$ cat config.mk
export PLATFORM = asap7
export DESIGN_NAME = ticket_vend_ctrl
export DESIGN_NICKNAME = d
export VERILOG_FILES = /design/src/rtl/ticket_pkg.sv /design/src/rtl/fare_calc.sv /design/src/rtl/ticket_vend_ctrl.sv
export SDC_FILE = /design/constraint.sdc
export NUM_CORES = 1
export LEC_CHECK = 0
export BUFFER_PORTS_ARGS = -buffer_cell BUFx2_ASAP7_75t_R
export CAP_MARGIN = 5
export CORE_UTILIZATION = 36
export CORNER = BC
export DETAILED_ROUTE_END_ITERATION = 6
export SLEW_MARGIN = 20
export SYNTH_ARGS = -nofsm -noshare
export SYNTH_HDL_FRONTEND = slang
export SYNTH_HIERARCHICAL = 1
export SYNTH_MINIMUM_KEEP_SIZE = 0
export SYNTH_SLANG_ARGS = --single-unit
$ cat constraint.sdc
# times in ps, capacitances in fF
create_clock -name clk -period 2250 [get_ports clk]
set_input_delay 112.5 -clock clk [delete_from_list [all_inputs] [get_ports clk]]
set_output_delay 112.5 -clock clk [all_outputs]
set_load 1 [all_outputs]
$ cat src/rtl/ticket_pkg.sv
// ticket_pkg: shared definitions for the ticket vending controller.
// Holds the FSM state encoding, coin denominations and the default fare
// tariff constants used by ticket_vend_ctrl and fare_calc.
package ticket_pkg;

  // FSM state encoding, also driven out on the 3-bit state port
  typedef enum logic [2:0] {
    ST_SELFTEST = 3'd0,
    ST_IDLE     = 3'd1,
    ST_INPUT    = 3'd2,
    ST_CALC     = 3'd3,
    ST_CHANGE   = 3'd4,
    ST_ISSUE    = 3'd5,
    ST_FAIL     = 3'd6
  } state_t;

  // Value of each coin input, index 0 upwards
  localparam int unsigned COIN_VAL [4] = '{1, 5, 10, 20};

  // Default tariff
  localparam int FARE_BASE_DEF = 3;   // fare for 0..BAND stations
  localparam int BAND_DEF      = 5;   // stations per short band
  localparam int NBANDS_DEF    = 4;   // short bands before the long tariff
  localparam int LONG_STEP_DEF = 10;  // stations per +1 in the long tariff

  // Upper bound of the per-cycle coin sum (all four coins at once)
  localparam int COIN_SUM_W = 7;

endpackage

$ cat src/rtl/fare_calc.sv
// fare_calc: total fare for the current selection.
// Ports:
//   clk, rst     clock, asynchronous active-low reset
//   en           power switch, low forces the fare to 0
//   sta1, sta10  station count as two BCD digits
//   tickets      number of tickets
//   fare         registered total fare = per-ticket fare * tickets,
//                truncated to PAY_W bits; lags the inputs by one cycle
module fare_calc
  import ticket_pkg::*;
#(
  parameter int PAY_W     = 8,
  parameter int FARE_BASE = FARE_BASE_DEF,
  parameter int BAND      = BAND_DEF,
  parameter int NBANDS    = NBANDS_DEF,
  parameter int LONG_STEP = LONG_STEP_DEF
) (
  input  logic             clk,
  input  logic             rst,
  input  logic             en,
  input  logic [3:0]       sta1,
  input  logic [3:0]       sta10,
  input  logic [3:0]       tickets,
  output logic [PAY_W-1:0] fare
);

  localparam int SHORT_MAX = BAND * NBANDS;

  int               stations;
  int               per_ticket;
  int               total;
  logic [PAY_W-1:0] fare_next;

  always_comb begin
    stations = 10 * int'(sta10) + int'(sta1);
    if (stations == 0) begin
      per_ticket = FARE_BASE;
    end else if (stations <= SHORT_MAX) begin
      // ceil(stations / BAND) - 1 extra units within the short bands
      per_ticket = FARE_BASE + (stations + BAND - 1) / BAND - 1;
    end else begin
      per_ticket = FARE_BASE + NBANDS - 1 + (stations - SHORT_MAX) / LONG_STEP;
    end
    total     = per_ticket * int'(tickets);
    fare_next = PAY_W'(total);
  end

  // Recomputed every cycle; with tickets==0 the fare is naturally 0, so it
  // follows any clearing of the selection one cycle later.
  always_ff @(posedge clk or negedge rst) begin
    if (!rst) begin
      fare <= '0;
    end else if (!en) begin
      fare <= '0;
    end else begin
      fare <= fare_next;
    end
  end

endmodule

$ cat src/rtl/ticket_vend_ctrl.sv
// ticket_vend_ctrl: ticket vending machine controller.
// Ports:
//   clk, rst                 clock, asynchronous active-low reset
//   en                       power switch, low clears everything and re-arms self-test
//   inc_tkt/inc_sta1/inc_sta10  selection pulses (ticket count, station digits)
//   coin[NUM_COINS]          coin insertion pulses, values from COIN_VAL
//   confirm, take_change     user pulses
//   state                    current FSM state (ticket_pkg::state_t encoding)
//   tickets, sta1, sta10     selection counters (BCD digits for stations)
//   amount                   money paid, or change while in CHANGE
//   fare                     registered total fare
//   ticket_pulse             one cycle per issued ticket
//   fail                     high while in FAIL
module ticket_vend_ctrl
  import ticket_pkg::*;
#(
  parameter int NUM_COINS    = 3,
  parameter int PAY_W        = 8,
  parameter int MAX_TKT      = 9,
  parameter int FARE_BASE    = FARE_BASE_DEF,
  parameter int BAND         = BAND_DEF,
  parameter int NBANDS       = NBANDS_DEF,
  parameter int LONG_STEP    = LONG_STEP_DEF,
  parameter int TIMEOUT_CYC  = 8191,
  parameter int SELFTEST_CYC = 1536,
  parameter int ISSUE_GAP    = 256,
  parameter int FAIL_CYC     = 1024
) (
  input  logic                 clk,
  input  logic                 rst,
  input  logic                 en,
  input  logic                 inc_tkt,
  input  logic                 inc_sta1,
  input  logic                 inc_sta10,
  input  logic [NUM_COINS-1:0] coin,
  input  logic                 confirm,
  input  logic                 take_change,
  output logic [2:0]           state,
  output logic [3:0]           tickets,
  output logic [3:0]           sta1,
  output logic [3:0]           sta10,
  output logic [PAY_W-1:0]     amount,
  output logic [PAY_W-1:0]     fare,
  output logic                 ticket_pulse,
  output logic                 fail
);

  localparam int ST_W   = $clog2(SELFTEST_CYC + 1);
  localparam int TO_W   = $clog2(TIMEOUT_CYC + 1);
  localparam int GAP_W  = $clog2(ISSUE_GAP + 1);
  localparam int FAIL_W = $clog2(FAIL_CYC + 1);
  localparam int SUM_W  = PAY_W + COIN_SUM_W;

  localparam logic [ST_W-1:0]   ST_LAST   = ST_W'(SELFTEST_CYC - 1);
  localparam logic [TO_W-1:0]   TO_LAST   = TO_W'(TIMEOUT_CYC - 1);
  localparam logic [GAP_W-1:0]  GAP_LAST  = GAP_W'(ISSUE_GAP - 1);
  localparam logic [FAIL_W-1:0] FAIL_LAST = FAIL_W'(FAIL_CYC - 1);
  localparam logic [SUM_W-1:0]  PAY_MAX   = SUM_W'((1 << PAY_W) - 1);

  state_t              state_reg;
  logic [3:0]          tickets_reg;
  logic [3:0]          sta1_reg;
  logic [3:0]          sta10_reg;
  logic [PAY_W-1:0]    amount_reg;
  logic                ticket_pulse_reg;
  logic                fail_reg;
  logic [ST_W-1:0]     st_cnt_reg;
  logic [TO_W-1:0]     idle_cnt_reg;
  logic [GAP_W-1:0]    gap_cnt_reg;
  logic [3:0]          issued_reg;
  logic [FAIL_W-1:0]   fail_cnt_reg;

  logic [COIN_SUM_W-1:0] coin_term [NUM_COINS];
  logic [COIN_SUM_W-1:0] coin_sum;
  logic [SUM_W-1:0]      paid_sum;
  logic [PAY_W-1:0]      paid_next;
  logic [3:0]            tickets_next;
  logic [3:0]            sta1_next;
  logic [3:0]            sta10_next;
  logic                  any_pulse;
  logic                  go_idle;

  // ---------------------------------------------------------------------
  // Coin value per input; several coins in one cycle are summed
  // ---------------------------------------------------------------------
  for (genvar gi = 0; gi < NUM_COINS; gi++) begin : g_coin
    assign coin_term[gi] = coin[gi] ? COIN_SUM_W'(COIN_VAL[gi]) : '0;
  end

  always_comb begin
    coin_sum = '0;
    for (int i = 0; i < NUM_COINS; i++) begin
      coin_sum = coin_sum + coin_term[i];
    end
  end

  // Paid amount saturates at the top of the PAY_W range
  always_comb begin
    paid_sum  = SUM_W'(amount_reg) + SUM_W'(coin_sum);
    paid_next = (paid_sum > PAY_MAX) ? PAY_MAX[PAY_W-1:0] : paid_sum[PAY_W-1:0];
  end

  // Selection counters with wrap-around
  always_comb begin
    tickets_next = tickets_reg;
    sta1_next    = sta1_reg;
    sta10_next   = sta10_reg;
    if (inc_tkt) begin
      tickets_next = (tickets_reg == 4'(MAX_TKT)) ? 4'd0 : tickets_reg + 4'd1;
    end
    if (inc_sta1) begin
      sta1_next = (sta1_reg == 4'd9) ? 4'd0 : sta1_reg + 4'd1;
    end
    if (inc_sta10) begin
      sta10_next = (sta10_reg == 4'd9) ? 4'd0 : sta10_reg + 4'd1;
    end
  end

  assign any_pulse = inc_tkt | inc_sta1 | inc_sta10 | (|coin) | confirm | take_change;

  // Every way back to IDLE that also wipes the transaction
  always_comb begin
    go_idle = 1'b0;
    case (state_reg)
      ST_INPUT, ST_CHANGE: go_idle = !any_pulse && (idle_cnt_reg == TO_LAST);
      ST_ISSUE:            go_idle = (issued_reg == tickets_reg);
      ST_FAIL:             go_idle = (fail_cnt_reg == FAIL_LAST);
      default:             go_idle = 1'b0;
    endcase
  end

  // ---------------------------------------------------------------------
  // Main FSM
  // ---------------------------------------------------------------------
  always_ff @(posedge clk or negedge rst) begin
    if (!rst) begin
      state_reg        <= ST_SELFTEST;
      tickets_reg      <= '0;
      sta1_reg         <= '0;
      sta10_reg        <= '0;
      amount_reg       <= '0;
      ticket_pulse_reg <= 1'b0;
      fail_reg         <= 1'b0;
      st_cnt_reg       <= '0;
      idle_cnt_reg     <= '0;
      gap_cnt_reg      <= '0;
      issued_reg       <= '0;
      fail_cnt_reg     <= '0;
    end else if (!en) begin
      // Powered off: hold everything at reset values; self-test restarts
      // from zero on the first enabled cycle.
      state_reg        <= ST_SELFTEST;
      tickets_reg      <= '0;
      sta1_reg         <= '0;
      sta10_reg        <= '0;
      amount_reg       <= '0;
      ticket_pulse_reg <= 1'b0;
      fail_reg         <= 1'b0;
      st_cnt_reg       <= '0;
      idle_cnt_reg     <= '0;
      gap_cnt_reg      <= '0;
      issued_reg       <= '0;
      fail_cnt_reg     <= '0;
    end else begin
      ticket_pulse_reg <= 1'b0;
      if (go_idle) begin
        state_reg    <= ST_IDLE;
        tickets_reg  <= '0;
        sta1_reg     <= '0;
        sta10_reg    <= '0;
        amount_reg   <= '0;
        fail_reg     <= 1'b0;
        idle_cnt_reg <= '0;
        gap_cnt_reg  <= '0;
        issued_reg   <= '0;
        fail_cnt_reg <= '0;
      end else begin
        case (state_reg)
          ST_SELFTEST: begin
            if (st_cnt_reg == ST_LAST) begin
              state_reg  <= ST_IDLE;
              st_cnt_reg <= '0;
            end else begin
              st_cnt_reg <= st_cnt_reg + 1'b1;
            end
          end

          ST_IDLE: begin
            // The waking pulse is applied immediately
            if (any_pulse) begin
              state_reg    <= ST_INPUT;
              tickets_reg  <= tickets_next;
              sta1_reg     <= sta1_next;
              sta10_reg    <= sta10_next;
              amount_reg   <= paid_next;
              idle_cnt_reg <= '0;
            end
          end

          ST_INPUT: begin
            if (confirm && (tickets_reg != '0)) begin
              // An accepted confirm freezes the selection: other pulses in
              // the same cycle are dropped so the fare and paid amount
              // compared in CALC belong to the same selection.
              state_reg    <= ST_CALC;
              idle_cnt_reg <= '0;
            end else if (any_pulse) begin
              tickets_reg  <= tickets_next;
              sta1_reg     <= sta1_next;
              sta10_reg    <= sta10_next;
              amount_reg   <= paid_next;
              idle_cnt_reg <= '0;
            end else begin
              idle_cnt_reg <= idle_cnt_reg + 1'b1;
            end
          end

          ST_CALC: begin
            // fare already reflects the frozen selection at this point
            if (amount_reg == fare) begin
              state_reg   <= ST_ISSUE;
              gap_cnt_reg <= '0;
              issued_reg  <= '0;
            end else if (amount_reg > fare) begin
              state_reg    <= ST_CHANGE;
              amount_reg   <= amount_reg - fare;
              idle_cnt_reg <= '0;
            end else begin
              state_reg    <= ST_FAIL;
              fail_reg     <= 1'b1;
              fail_cnt_reg <= '0;
            end
          end

          ST_CHANGE: begin
            if (take_change) begin
              state_reg   <= ST_ISSUE;
              amount_reg  <= '0;
              gap_cnt_reg <= '0;
              issued_reg  <= '0;
            end else if (any_pulse) begin
              idle_cnt_reg <= '0;
            end else begin
              idle_cnt_reg <= idle_cnt_reg + 1'b1;
            end
          end

          ST_ISSUE: begin
            // gap counter at 0 means a ticket is due this cycle
            if (gap_cnt_reg == '0) begin
              ticket_pulse_reg <= 1'b1;
              issued_reg       <= issued_reg + 4'd1;
              gap_cnt_reg      <= GAP_LAST;
            end else begin
              gap_cnt_reg <= gap_cnt_reg - 1'b1;
            end
          end

          ST_FAIL: begin
            fail_cnt_reg <= fail_cnt_reg + 1'b1;
          end

          default: begin
            state_reg <= ST_SELFTEST;
          end
        endcase
      end
    end
  end

  fare_calc #(
    .PAY_W    (PAY_W),
    .FARE_BASE(FARE_BASE),
    .BAND     (BAND),
    .NBANDS   (NBANDS),
    .LONG_STEP(LONG_STEP)
  ) u_fare_calc (
    .clk    (clk),
    .rst    (rst),
    .en     (en),
    .sta1   (sta1_reg),
    .sta10  (sta10_reg),
    .tickets(tickets_reg),
    .fare   (fare)
  );

  assign state        = state_reg;
  assign tickets      = tickets_reg;
  assign sta1         = sta1_reg;
  assign sta10        = sta10_reg;
  assign amount       = amount_reg;
  assign ticket_pulse = ticket_pulse_reg;
  assign fail         = fail_reg;

endmodule

$ cat asap7_excerpts/config.mk
# From asap7/config.mk (excerpt)
# The design's config.mk overrides what is set with ?=.
export DONT_USE_CELLS          = *x1p*_ASAP7* *xp*_ASAP7*
export DONT_USE_CELLS          += SDF* ICG*
export IO_PLACER_H             ?= M4
export IO_PLACER_V             ?= M5
export PLACE_DENSITY ?= 0.60
export MIN_ROUTING_LAYER       ?= M2
export MIN_CLK_ROUTING_LAYER   ?= M4
export MAX_ROUTING_LAYER       ?= M7
$ cat asap7_excerpts/tech.lef
# From asap7/lef/asap7_tech_1x_201209.lef (excerpt)
LAYER M2
  TYPE ROUTING ;
  DIRECTION HORIZONTAL ;
  WIDTH 0.018 ;
  PITCH 0.045 0.036 ;
END M2
LAYER M3
  TYPE ROUTING ;
  DIRECTION VERTICAL ;
  PITCH 0.036 ;
  WIDTH 0.018 ;
END M3
LAYER M4
  TYPE ROUTING ;
  DIRECTION HORIZONTAL ;
  PITCH 0.048 ;
  WIDTH 0.024 ;
END M4
LAYER M5
  TYPE ROUTING ;
  DIRECTION VERTICAL ;
  PITCH 0.048 ;
  WIDTH 0.024 ;
END M5
LAYER M6
  TYPE ROUTING ;
  DIRECTION HORIZONTAL ;
  PITCH 0.064 ;
  WIDTH 0.032 ;
END M6
LAYER M7
  TYPE ROUTING ;
  DIRECTION VERTICAL ;
  PITCH 0.064 ;
  WIDTH 0.032 ;
  TYPE ROUTING ;
  DIRECTION VERTICAL ;
END M7
# From asap7/lef/asap7sc7p5t_28_R_1x_220121a.lef (excerpt)
SITE asap7sc7p5t
  CLASS CORE ;
  SIZE 0.054 BY 0.270 ;
END asap7sc7p5t
$ cat asap7_excerpts/setRC.tcl
# From asap7/setRC.tcl (excerpt)
# Resistance in kohm and capacitance in fF, per um of wire. Final timing uses extracted values instead.
set_layer_rc -layer M2 -resistance 4.62311E-02 -capacitance 1.84542E-01
set_layer_rc -layer M3 -resistance 3.63251E-02 -capacitance 1.53955E-01
set_layer_rc -layer M4 -resistance 2.03083E-02 -capacitance 1.89434E-01
set_layer_rc -layer M5 -resistance 1.93005E-02 -capacitance 1.71593E-01
set_layer_rc -layer M6 -resistance 1.18619E-02 -capacitance 1.76146E-01
set_layer_rc -layer M7 -resistance 1.25311E-02 -capacitance 1.47030E-01
set_wire_rc -signal -resistance 3.23151E-02 -capacitance 1.73323E-01
set_wire_rc -clock -resistance 5.13971E-02 -capacitance 1.44549E-01
$ cat asap7_excerpts/cells.lib
/* An excerpt, not the whole library; the values are those that the flow read. It holds, for a
   selection of cell families, the type with the most total area after synthesis (run 1). It also
   covers part of the worst setup path after layout (run 1). Some of that path's arcs have their
   delay table, with only the index points near the path's slews and loads. Of an arc's conditions,
   only those that set its delay on the path are kept. The other tables are samples, cut to their
   first index points. Units and nominal conditions, the same in each file, are given once. Other
   cells, attributes and tables are omitted. */
/* asap7/lib/NLDM/asap7sc7p5t_AO_RVT_FF_nldm_211120.lib.gz */
library (asap7sc7p5t_AO_RVT_FF_nldm_211120) {
  delay_model : table_lookup;
  capacitive_load_unit (1,ff);
  leakage_power_unit : "1pW";
  time_unit : "1ps";
  voltage_unit : "1V";
  input_threshold_pct_fall : 50;
  input_threshold_pct_rise : 50;
  nom_temperature : 0;
  nom_voltage : 0.77;
  output_threshold_pct_fall : 50;
  output_threshold_pct_rise : 50;
  slew_lower_threshold_pct_fall : 10;
  slew_lower_threshold_pct_rise : 10;
  slew_upper_threshold_pct_fall : 90;
  slew_upper_threshold_pct_rise : 90;
  operating_conditions (PVT_0P77V_0C) {
    process : 1;
    temperature : 0;
    voltage : 0.77;
  }
  lu_table_template (delay_template_7x7_x1) {
    variable_1 : input_net_transition;
    variable_2 : total_output_net_capacitance;
  }
  power_lut_template (power_template_7x7_x1) {
    variable_1 : input_transition_time;
    variable_2 : total_output_net_capacitance;
  }
  cell (AO211x2_ASAP7_75t_R) {
    area : 0.23328;
    pin (Y) {
      direction : output;
      function : "(A1 * A2) + (B) + (C)";
      timing () {
        related_pin : "B";
        timing_sense : positive_unate;
        timing_type : combinational;
        when : "(A1 * !A2 * !C)";
        cell_rise (delay_template_7x7_x1) {
          index_1 ("20, 40, 80");
          index_2 ("1.44, 2.88");
          values ( \
            "21.8675, 24.4026", \
            "26.898, 29.5232", \
            "33.9506, 36.7238" \
          );
        }
      }
    }
    pin (A1) {
      direction : input;
      capacitance : 0.99904;
      rise_capacitance : 0.983469;
      fall_capacitance : 0.99904;
    }
    pin (A2) {
      direction : input;
      capacitance : 0.946684;
      rise_capacitance : 0.937693;
      fall_capacitance : 0.946684;
    }
    pin (B) {
      direction : input;
      capacitance : 0.903784;
      rise_capacitance : 0.888468;
      fall_capacitance : 0.903784;
    }
    pin (C) {
      direction : input;
      capacitance : 0.944065;
      rise_capacitance : 0.944065;
      fall_capacitance : 0.942056;
    }
  }
  cell (AO21x1_ASAP7_75t_R) {
    area : 0.08748;
    leakage_power () {
      value : 82.0151;
    }
    pin (Y) {
      direction : output;
      function : "(A1 * A2) + (B)";
      internal_power () {
        related_pin : "B";
        when : "(!A1 * !A2)";
        rise_power (power_template_7x7_x1) {
          index_1 ("5, 10");
          index_2 ("0.72, 1.44, 2.88");
          values ( \
            "0.124563, 0.130423, 0.135505", \
            "0.118582, 0.123404, 0.128664" \
          );
        }
      }
    }
    pin (A1) {
      direction : input;
      capacitance : 0.620008;
      rise_capacitance : 0.620008;
      fall_capacitance : 0.611597;
    }
    pin (A2) {
      direction : input;
      capacitance : 0.634173;
      rise_capacitance : 0.634173;
      fall_capacitance : 0.634001;
    }
    pin (B) {
      direction : input;
      capacitance : 0.634463;
      rise_capacitance : 0.626818;
      fall_capacitance : 0.634463;
    }
  }
}
/* asap7/lib/NLDM/asap7sc7p5t_INVBUF_RVT_FF_nldm_220122.lib.gz */
library (asap7sc7p5t_INVBUF_RVT_FF_nldm_211120) {
  lu_table_template (delay_template_7x7_x1) {
    variable_1 : input_net_transition;
    variable_2 : total_output_net_capacitance;
  }
  cell (INVx1_ASAP7_75t_R) {
    area : 0.04374;
    pin (Y) {
      direction : output;
      function : "!A";
      timing () {
        related_pin : "A";
        timing_sense : negative_unate;
        timing_type : combinational;
        cell_fall (delay_template_7x7_x1) {
          index_1 ("40, 80");
          index_2 ("0.72, 1.44, 2.88");
          values ( \
            "9.35102, 13.0167, 18.6943", \
            "11.6061, 16.525, 24.021" \
          );
        }
      }
    }
    pin (A) {
      direction : input;
      capacitance : 0.683716;
      rise_capacitance : 0.683678;
      fall_capacitance : 0.683716;
    }
  }
}
/* asap7/lib/NLDM/asap7sc7p5t_SIMPLE_RVT_FF_nldm_211120.lib.gz */
library (asap7sc7p5t_SIMPLE_RVT_FF_nldm_250407) {
  lu_table_template (delay_template_7x7) {
    variable_1 : input_net_transition;
    variable_2 : total_output_net_capacitance;
  }
  cell (AND2x2_ASAP7_75t_R) {
    area : 0.08748;
    pin (Y) {
      direction : output;
      function : "(A * B)";
      timing () {
        related_pin : "B";
        timing_sense : positive_unate;
        timing_type : combinational;
        cell_rise (delay_template_7x7) {
          index_1 ("10, 20");
          index_2 ("1.44, 2.88, 5.76");
          values ( \
            "16.0074, 18.5079, 22.8394", \
            "18.674, 21.1732, 25.5252" \
          );
        }
      }
    }
    pin (A) {
      direction : input;
      capacitance : 0.565527;
      rise_capacitance : 0.565527;
      fall_capacitance : 0.554236;
    }
    pin (B) {
      direction : input;
      capacitance : 0.577011;
      rise_capacitance : 0.576139;
      fall_capacitance : 0.577011;
    }
  }
  cell (FAx1_ASAP7_75t_R) {
    area : 0.20412;
    pin (CON) {
      direction : output;
      function : "(!A * !B) + (!A * !CI) + (!B * !CI)";
    }
    pin (SN) {
      direction : output;
      function : "(A * B * !CI) + (A * !B * CI) + (!A * B * CI) + (!A * !B * !CI)";
      timing () {
        related_pin : "B";
        timing_sense : positive_unate;
        timing_type : combinational;
        when : "(A * !CI)";
        cell_rise (delay_template_7x7) {
          index_1 ("5, 10, 20");
          index_2 ("1.44, 2.88, 5.76");
          values ( \
            "33.0784, 50.4561, 84.7418", \
            "34.4854, 51.902, 86.2479", \
            "37.3723, 54.8594, 89.2784" \
          );
        }
      }
    }
    pin (A) {
      direction : input;
      capacitance : 2.04328;
      rise_capacitance : 2.04328;
      fall_capacitance : 2.0414;
    }
    pin (B) {
      direction : input;
      capacitance : 2.24198;
      rise_capacitance : 2.23871;
      fall_capacitance : 2.24198;
    }
    pin (CI) {
      direction : input;
      capacitance : 1.65129;
      rise_capacitance : 1.64904;
      fall_capacitance : 1.65129;
    }
  }
  cell (OR2x2_ASAP7_75t_R) {
    area : 0.08748;
    pin (Y) {
      direction : output;
      function : "(A) + (B)";
      timing () {
        related_pin : "A";
        timing_sense : positive_unate;
        timing_type : combinational;
        cell_fall (delay_template_7x7) {
          index_1 ("5, 10, 20");
          index_2 ("2.88, 5.76");
          values ( \
            "19.0773, 23.1727", \
            "20.2612, 24.362", \
            "22.4971, 26.5933" \
          );
        }
      }
    }
    pin (A) {
      direction : input;
      capacitance : 0.574119;
      rise_capacitance : 0.561511;
      fall_capacitance : 0.574119;
    }
    pin (B) {
      direction : input;
      capacitance : 0.572042;
      rise_capacitance : 0.572042;
      fall_capacitance : 0.571471;
    }
  }
  cell (XNOR2x2_ASAP7_75t_R) {
    area : 0.16038;
    cell_leakage_power : 154.365;
    leakage_power () {
      value : 154.365;
    }
    pin (Y) {
      direction : output;
      function : "(A * B) + (!A * !B)";
    }
    pin (A) {
      direction : input;
      capacitance : 1.08224;
      rise_capacitance : 1.07583;
      fall_capacitance : 1.08224;
    }
    pin (B) {
      direction : input;
      capacitance : 1.01434;
      rise_capacitance : 1.01434;
      fall_capacitance : 0.918217;
    }
  }
}
/* asap7/lib/NLDM/asap7sc7p5t_SEQ_RVT_FF_nldm_220123.lib */
library (asap7sc7p5t_SEQ_RVT_FF_nldm_220123) {
  power_lut_template (passive_power_template_7x1) {
    variable_1 : input_transition_time;
  }
  cell (DFFASRHQNx1_ASAP7_75t_R) {
    area : 0.37908;
    leakage_power () {
      value : 190.671;
    }
    pin (QN) {
      direction : output;
      function : "IQN";
    }
    pin (CLK) {
      direction : input;
      capacitance : 0.503152;
      rise_capacitance : 0.503152;
      fall_capacitance : 0.502958;
      internal_power () {
        when : "(!D * !RESETN * !SETN * !QN)";
        rise_power (passive_power_template_7x1) {
          index_1 ("5, 10");
          values ( \
            "0.3345, 0.32966" \
          );
        }
      }
    }
    pin (D) {
      direction : input;
      capacitance : 0.623429;
      rise_capacitance : 0.623429;
      fall_capacitance : 0.620511;
    }
    pin (RESETN) {
      direction : input;
      capacitance : 0.802909;
      rise_capacitance : 0.802909;
      fall_capacitance : 0.800303;
    }
    pin (SETN) {
      direction : input;
      capacitance : 1.16446;
      rise_capacitance : 1.16211;
      fall_capacitance : 1.16446;
    }
    ff (IQN,IQNN) {
      clear : "!SETN";
      clocked_on : "CLK";
      next_state : "!D";
      preset : "!RESETN";
    }
  }
}
Word level (Yosys, flattened, before mapping) --
Index checks and enable logic that the tools add are counted.
Cells by class: add/sub/neg operators 19, multiply operators 2, divide/modulo/power cells 2, magnitude comparators 3, equal/unequal tests 35, muxes and demuxes 85, bitwise operators 5, reductions and logical operators 19
Operators by type and width (count):
- 13-bit 2-to-1 mux | 8
- 4-bit 2-to-1 mux | 24
- 11-bit 2-to-1 mux | 8
- 8-bit 2-to-1 mux | 9
- 32-bit 2-to-1 mux | 2
- 32-bit by 2-bit subtractor with 32-bit output, second input constant | 2
- 13-bit one-hot mux with 4 select lines | 1
- 9-bit 2-to-1 mux | 5
- 4-bit != test, second input constant | 11
- 3-bit by 32-bit adder with 32-bit output, first input constant | 1
- 32-bit by 4-bit adder with 32-bit output, second input constant | 1
- 32-bit by 5-bit adder with 32-bit output | 1
- 4-bit by 32-bit adder with 32-bit output, first input constant | 1
- 32-bit by 4-bit divider with 32-bit output, second input constant | 1
- 32-bit by 5-bit divider with 32-bit output, second input constant | 1
- 32-bit by 6-bit less-or-equal comparator with 1-bit output, second input constant | 1
- 32-bit logical NOT | 1
- 32-bit by 5-bit multiplier with 8-bit output | 1
- 8-bit one-hot mux with 4 select lines | 1
- 32-bit by 6-bit subtractor with 32-bit output, second input constant | 1
- 9-bit one-hot mux with 3 select lines | 1
- 4-bit one-hot mux with 2 select lines | 3
- 11-bit by 1-bit adder with 11-bit output, second input constant | 2
- 11-bit one-hot mux with 2 select lines | 1
- other kinds (45) | 82
Storage, ports and cells: bits in registers 81, input port bits 11, output and inout port bits 33

Logic depth before layout (Yosys ltp) --
Gate-level depths: netlist (run 1).
word-level depth 11, depth in mapped cells 30

Modules after synthesis --
The synthesis (run 1) kept the hierarchy.
Modules (own cells, without submodules):
- ticket_vend_ctrl | times used 1, cells an instance 568, area each 75.291 um2, seq. area each 27.673 um2
- fare_calc | times used 1, cells an instance 319, area each 37.981 um2, seq. area each 3.033 um2

Worst setup path before layout (run 1) --
Ideal clock, no wire load.
path type flip-flop to flip-flop, start point register sta10_reg[1], in the netlist sta10[1], end point register u_fare_calc.fare[7], arrival 739.6 ps, data required time 2235.2 ps, slack 1495.6 ps, stages on the path, launching flop included 27, cell sequence DFFASRHQNx1 INVx1 BUFx3 INVx1 FAx1 INVx1 FAx1 OR2x2 AO21x1 OR3x1 AND3x2 NOR2x1 OA31x2 AND3x1 OA211x2 OR2x2 AND2x2 XNOR2x2 FAx1 INVx1 FAx1 AOI21x1 NAND3x1 OA222x2 AO211x2 AO31x2 AND3x2
Between the ends: word-level cells in the longest chain between the ends 11
RTL lines:
- from (decl) | line ticket_vend_ctrl.sv:63 | logic [3:0] sta10_reg;
- from (signal assigned) | line ticket_vend_ctrl.sv:194 | sta10_reg <= sta10_next;
- from (signal assigned) | line ticket_vend_ctrl.sv:210 | sta10_reg <= sta10_next;
- 3-bit by 4-bit multiplier with 7-bit output * | line fare_calc.sv:35 | stations = 10 * int'(sta10) + int'(sta1);
- 32-bit by 5-bit adder with 32-bit output * | line fare_calc.sv:35
- 32-bit by 4-bit adder with 32-bit output | line fare_calc.sv:40 | per_ticket = FARE_BASE + (stations + BAND - 1) / BAND - 1;
- 32-bit by 2-bit subtractor with 32-bit output | line fare_calc.sv:40
- 32-bit by 4-bit divider with 32-bit output | line fare_calc.sv:40
- 3-bit by 32-bit adder with 32-bit output | line fare_calc.sv:40
- 32-bit by 2-bit subtractor with 32-bit output | line fare_calc.sv:40
- 32-bit 2-to-1 mux | line fare_calc.sv:38 | end else if (stations <= SHORT_MAX) begin
- 32-bit 2-to-1 mux * | line fare_calc.sv:36 | if (stations == 0) begin
- 32-bit by 5-bit multiplier with 8-bit output * | line fare_calc.sv:44 | total = per_ticket * int'(tickets);
- 8-bit 2-to-1 mux * | line fare_calc.sv:53 | end else if (!en) begin
- to (signal assigned) | line fare_calc.sv:56 | fare <= fare_next;
- to (decl) | line fare_calc.sv:24 | output logic [PAY_W-1:0] fare
Mark *: on every way between the ends. The rest lies on a longest branch, timed or not. A chain may end at the register's enable or synchronous reset.

Final worst setup path (run 1) --
Same ends and word-level chain as after synthesis.

Cells and area after synthesis (run 1), for the excerpt's cell types --
Cells by type:
- DFFASRHQNx1 | count 81, area 30.705 um2
- AO21x1 | count 75, area 6.561 um2
- XNOR2x2 | count 34, area 5.453 um2
- AND2x2 | count 53, area 4.636 um2
- INVx1 | count 88, area 3.849 um2
- FAx1 | count 13, area 2.654 um2
- OR2x2 | count 29, area 2.537 um2
- AO211x2 | count 8, area 1.866 um2
- types not in the excerpt (40) | count 506, area 55.010 um2
- all cells | count 887, area 113.272 um2

Slew, load and delay along the final worst setup path (run 1) --
Extracted parasitics: loads include the wires, and delays are computed at the effective capacitance, not at the whole load.
Launch: path type flip-flop to flip-flop, clock arrival at the launching flip-flop 49.6 ps
Arc by arc:
- DFFASRHQNx1 | pins CLK -> QN, edges rise -> fall, input wire delay 0.0 ps, input slew 21.2 ps, output load 3.97 fF, arc delay 54.9 ps
- INVx1 | pins A -> Y, edges fall -> rise, input wire delay 0.2 ps, input slew 33.3 ps, output load 11.53 fF, arc delay 42.6 ps
- INVx1 | pins A -> Y, edges rise -> fall, input wire delay 1.3 ps, input slew 75.9 ps, output load 2.29 fF, arc delay 20.4 ps
- FAx1 | pins B -> CON, edges fall -> rise, input wire delay 0.1 ps, input slew 27.3 ps, output load 4.49 fF, arc delay 41.2 ps
- INVx1 | pins A -> Y, edges rise -> fall, input wire delay 0.5 ps, input slew 67.1 ps, output load 2.27 fF, arc delay 19.3 ps
- FAx1 | pins B -> SN, edges fall -> fall, input wire delay 0.1 ps, input slew 25.6 ps, output load 2.72 fF, arc delay 56.7 ps
- BUFx3 | pins A -> Y, edges fall -> fall, input wire delay 0.3 ps, input slew 57.4 ps, output load 5.22 fF, arc delay 28.2 ps
- BUFx3 | pins A -> Y, edges fall -> fall, input wire delay 0.5 ps, input slew 14.2 ps, output load 5.90 fF, arc delay 19.0 ps
- OR2x2 | pins A -> Y, edges fall -> fall, input wire delay 0.8 ps, input slew 14.1 ps, output load 3.83 fF, arc delay 22.4 ps
- AO21x1 | pins A2 -> Y, edges fall -> fall, input wire delay 0.1 ps, input slew 14.9 ps, output load 4.80 fF, arc delay 26.4 ps
- OR3x1 | pins C -> Y, edges fall -> fall, input wire delay 0.5 ps, input slew 29.0 ps, output load 2.08 fF, arc delay 27.9 ps
- AND3x2 | pins B -> Y, edges fall -> fall, input wire delay 0.1 ps, input slew 16.5 ps, output load 5.61 fF, arc delay 21.5 ps
- (+5 left out)
- AND2x2 | pins B -> Y, edges rise -> rise, input wire delay 0.2 ps, input slew 15.7 ps, output load 1.80 fF, arc delay 18.1 ps
- XNOR2x2 | pins A -> Y, edges rise -> fall, input wire delay 0.1 ps, input slew 10.5 ps, output load 1.72 fF, arc delay 26.4 ps
- FAx1 | pins CI -> CON, edges fall -> rise, input wire delay 0.1 ps, input slew 9.3 ps, output load 4.68 fF, arc delay 35.4 ps
- FAx1 | pins CON -> SN, edges rise -> fall, input wire delay 0.0 ps, input slew 68.4 ps, output load 0.72 fF, arc delay 16.2 ps
- INVx1 | pins A -> Y, edges fall -> rise, input wire delay 0.1 ps, input slew 23.0 ps, output load 2.27 fF, arc delay 14.8 ps
- FAx1 | pins B -> SN, edges rise -> rise, input wire delay 0.1 ps, input slew 19.2 ps, output load 5.16 fF, arc delay 81.2 ps
- AOI21x1 | pins A1 -> Y, edges rise -> fall, input wire delay 0.3 ps, input slew 107.9 ps, output load 1.47 fF, arc delay 20.3 ps
- NAND3x1 | pins C -> Y, edges fall -> rise, input wire delay 0.1 ps, input slew 26.9 ps, output load 0.68 fF, arc delay 17.6 ps
- OA222x2 | pins B2 -> Y, edges rise -> rise, input wire delay 0.1 ps, input slew 18.6 ps, output load 4.19 fF, arc delay 33.6 ps
- AO211x2 | pins B -> Y, edges rise -> rise, input wire delay 0.4 ps, input slew 21.3 ps, output load 1.32 fF, arc delay 22.0 ps
- AO31x2 | pins A1 -> Y, edges rise -> rise, input wire delay 0.1 ps, input slew 9.8 ps, output load 0.69 fF, arc delay 15.4 ps
- AND3x2 | pins C -> Y, edges rise -> rise, input wire delay 0.0 ps, input slew 7.7 ps, output load 0.68 fF, arc delay 19.7 ps
End of the path: arrival 883.9 ps, data required time 2284.6 ps, slack 1400.7 ps

==> run_results.csv, run 1 <==
group,metric,value,unit
synthesis,synth.yosys.warnings,33,
sta,unrepaired_setup_endpoints_after_global_routing,"false",
sta,min_period,849,ps
synthesis,ys_top_cells_by_count,"88 x INVx1_ASAP7_75t_R, 81 x DFFASRHQNx1_ASAP7_75t_R, 75 x AO21x1_ASAP7_75t_R",
die,floorplan.initialDensity,36.4,%
cts,tritoncts_clock_tree,"done",
route,detail_route.wl_per_cell,2.09,microns
route,m3_wirelength,1180,microns
job,max-cap-violations,0,
power,max-vdd-ir-drop,410,uV
synthesis,yosysUniqueCellTypes,48,
synthesis,post_synthesis_cells,887,
cts,clock_sink_count,81,
final_layout,drive_above_1_share,31.2,%
critical_path,timing.critical_path.required,2285,ps
synthesis,sequential_to_total_area_share_from_yosys_stat,27.1,%
sta,drv_slew,0,
synthesis,synthArstFlopShare,100,%
sta,relSlewSlack,29.1,%
global_route,grt_pass1_wl,3710,microns
synthesis,synth_top_cell_by_area,"DFFASRHQNx1_ASAP7_75t_R",
die,num_io_pins,44,
critical_path,worstPathArrival,884,ps
critical_path,timing.reg2reg.setup_slack,1401,ps
synthesis,synth_area_leaders,"DFFASRHQNx1_ASAP7_75t_R 27%, AO21x1_ASAP7_75t_R 5.8%, XNOR2x2_ASAP7_75t_R 4.8%",
synthesis,yosysMostFrequentCell,"INVx1_ASAP7_75t_R",
cts,cts_inserted_buffers,9,
cts,cts.hold.buffers_added,0,
cts,clk_latency,50,ps
cts,cts.htree.levels,3,
final_layout,nets_finish,1001,
power,clkPwrFrac,13.0,%
sta,achievable-frequency,1180,MHz
critical_path,cpLargestDelayFamily,"adder cells",
global_route,largest_net_degree_at_the_start_of_global_routing,72,
power,switching_power_of_the_nets,116,uW
die,row_count,65,
global_route,grt_util_all_layers,7.26,%
sta,tns,0,ps
die,die_width,19.7,microns
cts,clock_tree.buffer_depth,2,
critical_path,critPathSlowestCell,"FAx1_ASAP7_75t_R",
power,power_leakage,0.0714,uW
power,power.switching_fraction,46.8,%
placed_design,io_buffer_count,43,
route,vias_per_cell,7.47,
critical_path,type_of_the_worst_setup_path,"flop to flop",
cts,post_cts.repair.setup_buffers,0,
placed_design,globalplace.congestion,0.543,
sta,setup_viol,0,
status,status,"completed",
cts,post_cts.resized_instances,0,
final_layout,flow.area_growth_from_synthesis,7.38,%
final_layout,antenna-diode-count,0,
route,wirelength,2320,microns
route,detailedRoute.firstPassIterationCount,4,
synthesis,synthesis.area_per_instance,0.128,sq um
synthesis,postSynth.topFlopCell,"DFFASRHQNx1_ASAP7_75t_R",
critical_path,cp_max_fo,13,
sta,worst_clock_skew,4.12,ps
power,seq_power_share,20.8,%
global_route,globalRoute.totalOverflow,0,
power,power.density_cell_area,2030,nW/um^2
route,final_antenna_net_count,0,
critical_path,worst-path-buf-inv,6,
synthesis,syn_area,113,sq um
power,p_comb_share,66.2,%
sta,tightestPinTransition,227,ps
die,die_extent_in_y,19.7,microns
route,drc,0,
sta,whs,38.3,ps
cts,cts_root_buffer,"BUFx4_ASAP7_75t_R",
route,routed-wl-m4,131,microns
critical_path,critical_path.max_stage_delay,81,ps
power,p_int,131,uW
synthesis,synth_largest_type_area_fraction,27.1,%
cts,clkTransAtPathRegs,21,ps
final_layout,largest_register_ffs,13,
global_route,grt_pass1_vias,7399,
die,floorplan.core_area,311,sq um
placed_design,place_hpwl,1740,microns
sta,finalCritPeriodShare,37.7,%
sta,hold_violations,0,
final_layout,fill_cells,1603,
die,fp.dieArea,390,sq um
route,route.vias.total,8303,
synthesis,synth_seq_cells,81,
critical_path,crit_path_start_kind,"flop",
min_path,hold_path_class,"flop to flop",
route,dr.first_iter.drc_count,203,
route,m2Wirelength,965,microns
critical_path,worstSetupEndpointType,"flop",
==> stage by stage <==
| step | setup WS [ps] | utilization (%) | total power [uW] | area [sq um] | instances |
|---|---|---|---|---|---|
| floorplan | 1496 | - | 198 | 117 | 966 |
| CTS | 1304 | 39.1 | 248 | 121 | 1109 |
| detailed placement | 1312 | 38.5 | 215 | 120 | 1094 |
| global placement | 1325 | 38.5 | 215 | 120 | 1094 |
| global route | 1370 | 39.1 | 257 | 122 | 1111 |
| finish | 1401 | 39.1 | 247 | 122 | 1111 |
==> logic make-up after synthesis <==
family,after synthesis,share of synthesized area [%]
adders and majority gates,23,3.50
buffers and inverters,135,6.95
and+or+nand+nor,337,28.0
other,2,0.0772
DFF,81,27.1
xor gates and xnor gates,49,6.98
AOI/OAI and AO/OA,260,27.4
==> cell type report <==
cell class                      count  area (sq um)  share of cell area, %
Sequential cell                    81          30.7                   25.2
Timing Repair Buffer               47          3.48                   2.87
Inverter                           88          3.85                   3.16
Clock buffer                        9         0.919                  0.755
Clock inverter                      6         0.729                  0.599
Tap cell                          130          3.79                   3.12
Multi-Input combinational cell    669          74.6                   61.3
Tie cell                           81          3.54                   2.91
==> power by group through the flow <==
stage	Combinational [uW]	Sequential, uW	Clock, uW
3_3_place_gp	163	52.2	0
5_1_grt	170	51.8	34.6
6_report	163	51.3	32.1
4_1_cts	163	51.2	32.9
2_1_floorplan	151	46.4	0
3_5_place_dp	163	52.3	0
==> metal layers <==
metal  track usage (%)  up-vias  part of all wire (%)
M1                   -     3209                     -
M2                17.4     4731                    42
M3                15.0      327                    51
M4                1.17       36                   5.6
M5                1.44        0                   1.7
M6                   0        0                     0
M7                   0        -                     0
==> final timing paths <==
kind | startpoint | endpoint | cells past startpoint
setup / recovery | sta10[1]$_DFFE_PN0P_ | u_fare_calc/fare[7]$_DFF_PN0_ | 27
hold / removal | gap_cnt_reg[8]$_DFFE_PN0P_ | gap_cnt_reg[8]$_DFFE_PN0P_ | 1
setup reg to reg | sta10[1]$_DFFE_PN0P_ | u_fare_calc/fare[7]$_DFF_PN0_ | 27
hold reg to reg | gap_cnt_reg[8]$_DFFE_PN0P_ | gap_cnt_reg[8]$_DFFE_PN0P_ | 1
max in group asynchronous | rst | u_fare_calc/fare[6]$_DFF_PN0_ | 2
min in group asynchronous | rst | amount[5]$_DFFE_PN0P_ | 1
==> layout by cell type (no fill, tap or decap), drive strengths merged, types with 13 or more instances in the layout <==
cell | synthesis | final
OR3 | 43 | 43
OA21 | 45 | 45
NOR2 | 30 | 30
XNOR2 | 37 | 37
FA | 13 | 13
DFFASRHQN | 81 | 81
INV | 88 | 93
AO21 | 76 | 76
OR2 | 29 | 29
AOI21 | 18 | 18
TIEHI | 2 | 81
AND4 | 13 | 13
OR4 | 25 | 25
OAI21 | 31 | 31
BUF | 47 | 56
AND3 | 63 | 63
NAND2 | 55 | 55
AND2 | 55 | 55
OA211 | 24 | 24
Power figures use the tool's default switching activity.
==> run 2: changes to the inputs <==
==> constraint.sdc (replaced) <==
# times in ps, capacitances in fF
create_clock -name clk -period 841 [get_ports clk]
set_input_delay 42.05 -clock clk [delete_from_list [all_inputs] [get_ports clk]]
set_output_delay 42.05 -clock clk [all_outputs]
set_load 1 [all_outputs]
==> run 2 against run 1 <==
  * Die area unchanged
  * Sequential share of layout area down 0.072 points
  * Cell count up 0.45%
  * Cell area up 0.29%
  * Wire length up 0.78%
  * Global-route usage about the same
  * Critical path depth down 1
  * Count of clock-buffer cells in the layout up 2
  * Register-to-register slack worse by 1400 ps
  * Non-clock buffer count up 5
  * Sequential power rose to 2.7 times the previous value
  * Largest power group unchanged
==> run_results.csv, run 2 (same netlist as run 1, synthesis figures left out) <==
group,metric,value,unit
power,switching_power_of_the_nets,307,uW
global_route,grt_util_all_layers,7.30,%
die,fp.dieArea,390,sq um
cts,post_cts.resized_instances,0,
cts,clock_tree.buffer_depth,2,
critical_path,crit_path_start_kind,"flop",
final_layout,drive_above_1_share,31.5,%
die,die_extent_in_y,19.7,microns
power,power_leakage,0.0719,uW
final_layout,flow.area_growth_from_synthesis,7.68,%
die,die_width,19.7,microns
status,status,"completed",
global_route,globalRoute.totalOverflow,0,
placed_design,io_buffer_count,43,
sta,hold_violations,0,
route,drc,0,
route,final_antenna_net_count,0,
sta,achievable-frequency,1240,MHz
cts,clkTransAtPathRegs,22,ps
route,detail_route.wl_per_cell,2.10,microns
sta,relSlewSlack,52.5,%
cts,clk_latency,51,ps
critical_path,timing.critical_path.required,880,ps
cts,tritoncts_clock_tree,"done",
critical_path,cp_num_cells,26,
cts,cts_root_buffer,"BUFx4_ASAP7_75t_R",
cts,cts_inserted_buffers,9,
global_route,grt_pass1_wl,3730,microns
power,power.switching_fraction,46.0,%
die,row_count,65,
final_layout,commonest_cells_after_routing_fill_and_taps_aside,"88 x INVx1_ASAP7_75t_R, 81 x DFFASRHQNx1_ASAP7_75t_R, 81 x TIEHIx1_ASAP7_75t_R",
route,route.vias.total,8412,
critical_path,reg2regPathDepth,26,
sta,unrepaired_setup_endpoints_after_global_routing,"false",
critical_path,critical_path.max_stage_delay,111,ps
route,wirelength,2340,microns
sta,finalCritPeriodShare,96.2,%
die,floorplan.core_area,311,sq um
critical_path,critPathSlowestCell,"FAx1_ASAP7_75t_R",
final_layout,final_common_cell,"INVx1_ASAP7_75t_R",
min_path,hold_path_class,"input pin to async pin",
power,power.density_cell_area,5470,nW/um^2
job,max-cap-violations,0,
critical_path,worst_r2r_startpoint,"sta1[1]$_DFFE_PN0P_",
power,power,667,uW
critical_path,r2r-end,"u_fare_calc/fare[6]$_DFF_PN0_",
critical_path,worstPathArrival,848,ps
sta,tightestPinTransition,152,ps
route,vias_per_cell,7.54,
final_layout,antenna-diode-count,0,
critical_path,type_of_the_worst_setup_path,"flop to flop",
critical_path,cpLargestDelayFamily,"adder cells",
critical_path,worst-path-buf-inv,3,
die,floorplan.initialDensity,36.4,%
critical_path,timing.reg2reg.setup_slack,32,ps
sta,drv_slew,0,
sta,min_period,809,ps
critical_path,worstSetupEndpointType,"flop",
final_layout,largest_register_ffs,13,
sta,setup_viol,0,
global_route,largest_net_degree_at_the_start_of_global_routing,56,
power,p_comb_share,65.9,%
route,dr.first_iter.drc_count,194,
sta,tns,0,ps
placed_design,globalplace.congestion,0.554,
route,detailedRoute.firstPassIterationCount,4,
global_route,grt_pass1_vias,7534,
power,p_int,361,uW
power,max-vdd-ir-drop,1210,uV
placed_design,place_hpwl,1760,microns
critical_path,cp_max_fo,10,
final_layout,nets_finish,1006,
die,num_io_pins,44,
sta,worst_clock_skew,5.07,ps
power,clkPwrFrac,13.6,%
cts,clock_sink_count,81,
cts,cts.htree.levels,3,
power,seq_power_share,20.5,%
==> run 2: layer usage <==
metal	up-vias	track usage [%]	routed length, microns	share of wire, %
M6	0	0	0	0
M3	363	15.4	1210	52
M4	37	1.75	156	6.7
M2	4794	16.7	935	40
M1	3218	-	-	-
M7	-	0	0	0
M5	0	1.39	38	1.6
==> run 2: repair_timing <==
| action | 4_1_cts | 5_1_grt |
|---|---|---|
| endpoints found under the setup margin | 0 | 1 |
| hold buffers | 0 | 0 |
| setup buffers | 0 | 3 |
==> run 2: worst max-delay path by stage <==
stage,startpoint,endpoint,slack [ps]
floorplan,sta10[1]$_DFFE_PN0P_,u_fare_calc/fare[7]$_DFF_PN0_,87
global placement,sta1[1]$_DFFE_PN0P_,u_fare_calc/fare[7]$_DFF_PN0_,39
detailed placement,sta1[1]$_DFFE_PN0P_,u_fare_calc/fare[6]$_DFF_PN0_,29
CTS,sta1[1]$_DFFE_PN0P_,u_fare_calc/fare[6]$_DFF_PN0_,26
global route,sta1[1]$_DFFE_PN0P_,u_fare_calc/fare[6]$_DFF_PN0_,5
finish,sta1[1]$_DFFE_PN0P_,u_fare_calc/fare[6]$_DFF_PN0_,32
==> run 2: cell type report <==
cell class,count,area [sq um]
clock inverters,4,0.335
flip-flops and latches,81,30.7
inverters,88,3.85
well taps,130,3.79
fillers,1600,189
multi-input cells,669,74.6
repair buffers,52,3.92
clock buffers,11,1.22
tie cells,81,3.54
==> run 2: stage by stage <==
| stage | hold slack, ps | worst slack, ps | utilization, % | instances | cell area [sq um] |
|---|---|---|---|---|---|
| detailed placement | 39.1 | 28.5 | 38.7 | 1098 | 120 |
| floorplan | 25.1 | 86.6 | - | 966 | 117 |
| finish | 3.77 | 31.7 | 39.2 | 1116 | 122 |
| CTS | 2.71 | 25.5 | 39.2 | 1113 | 122 |
| global placement | 38.4 | 39.3 | 38.7 | 1098 | 120 |
| global route | 2.46 | 5.34 | 39.2 | 1116 | 122 |
==> run 2: power groups by stage <==
stage / Sequential, uW / Clock (uW) / Combinational [uW]
finish: 137 / 90.9 / 440
global route: 139 / 97.0 / 459
CTS: 137 / 92.9 / 439
detailed placement: 140 / 0 / 437
global placement: 140 / 0 / 436
floorplan: 124 / 0 / 405
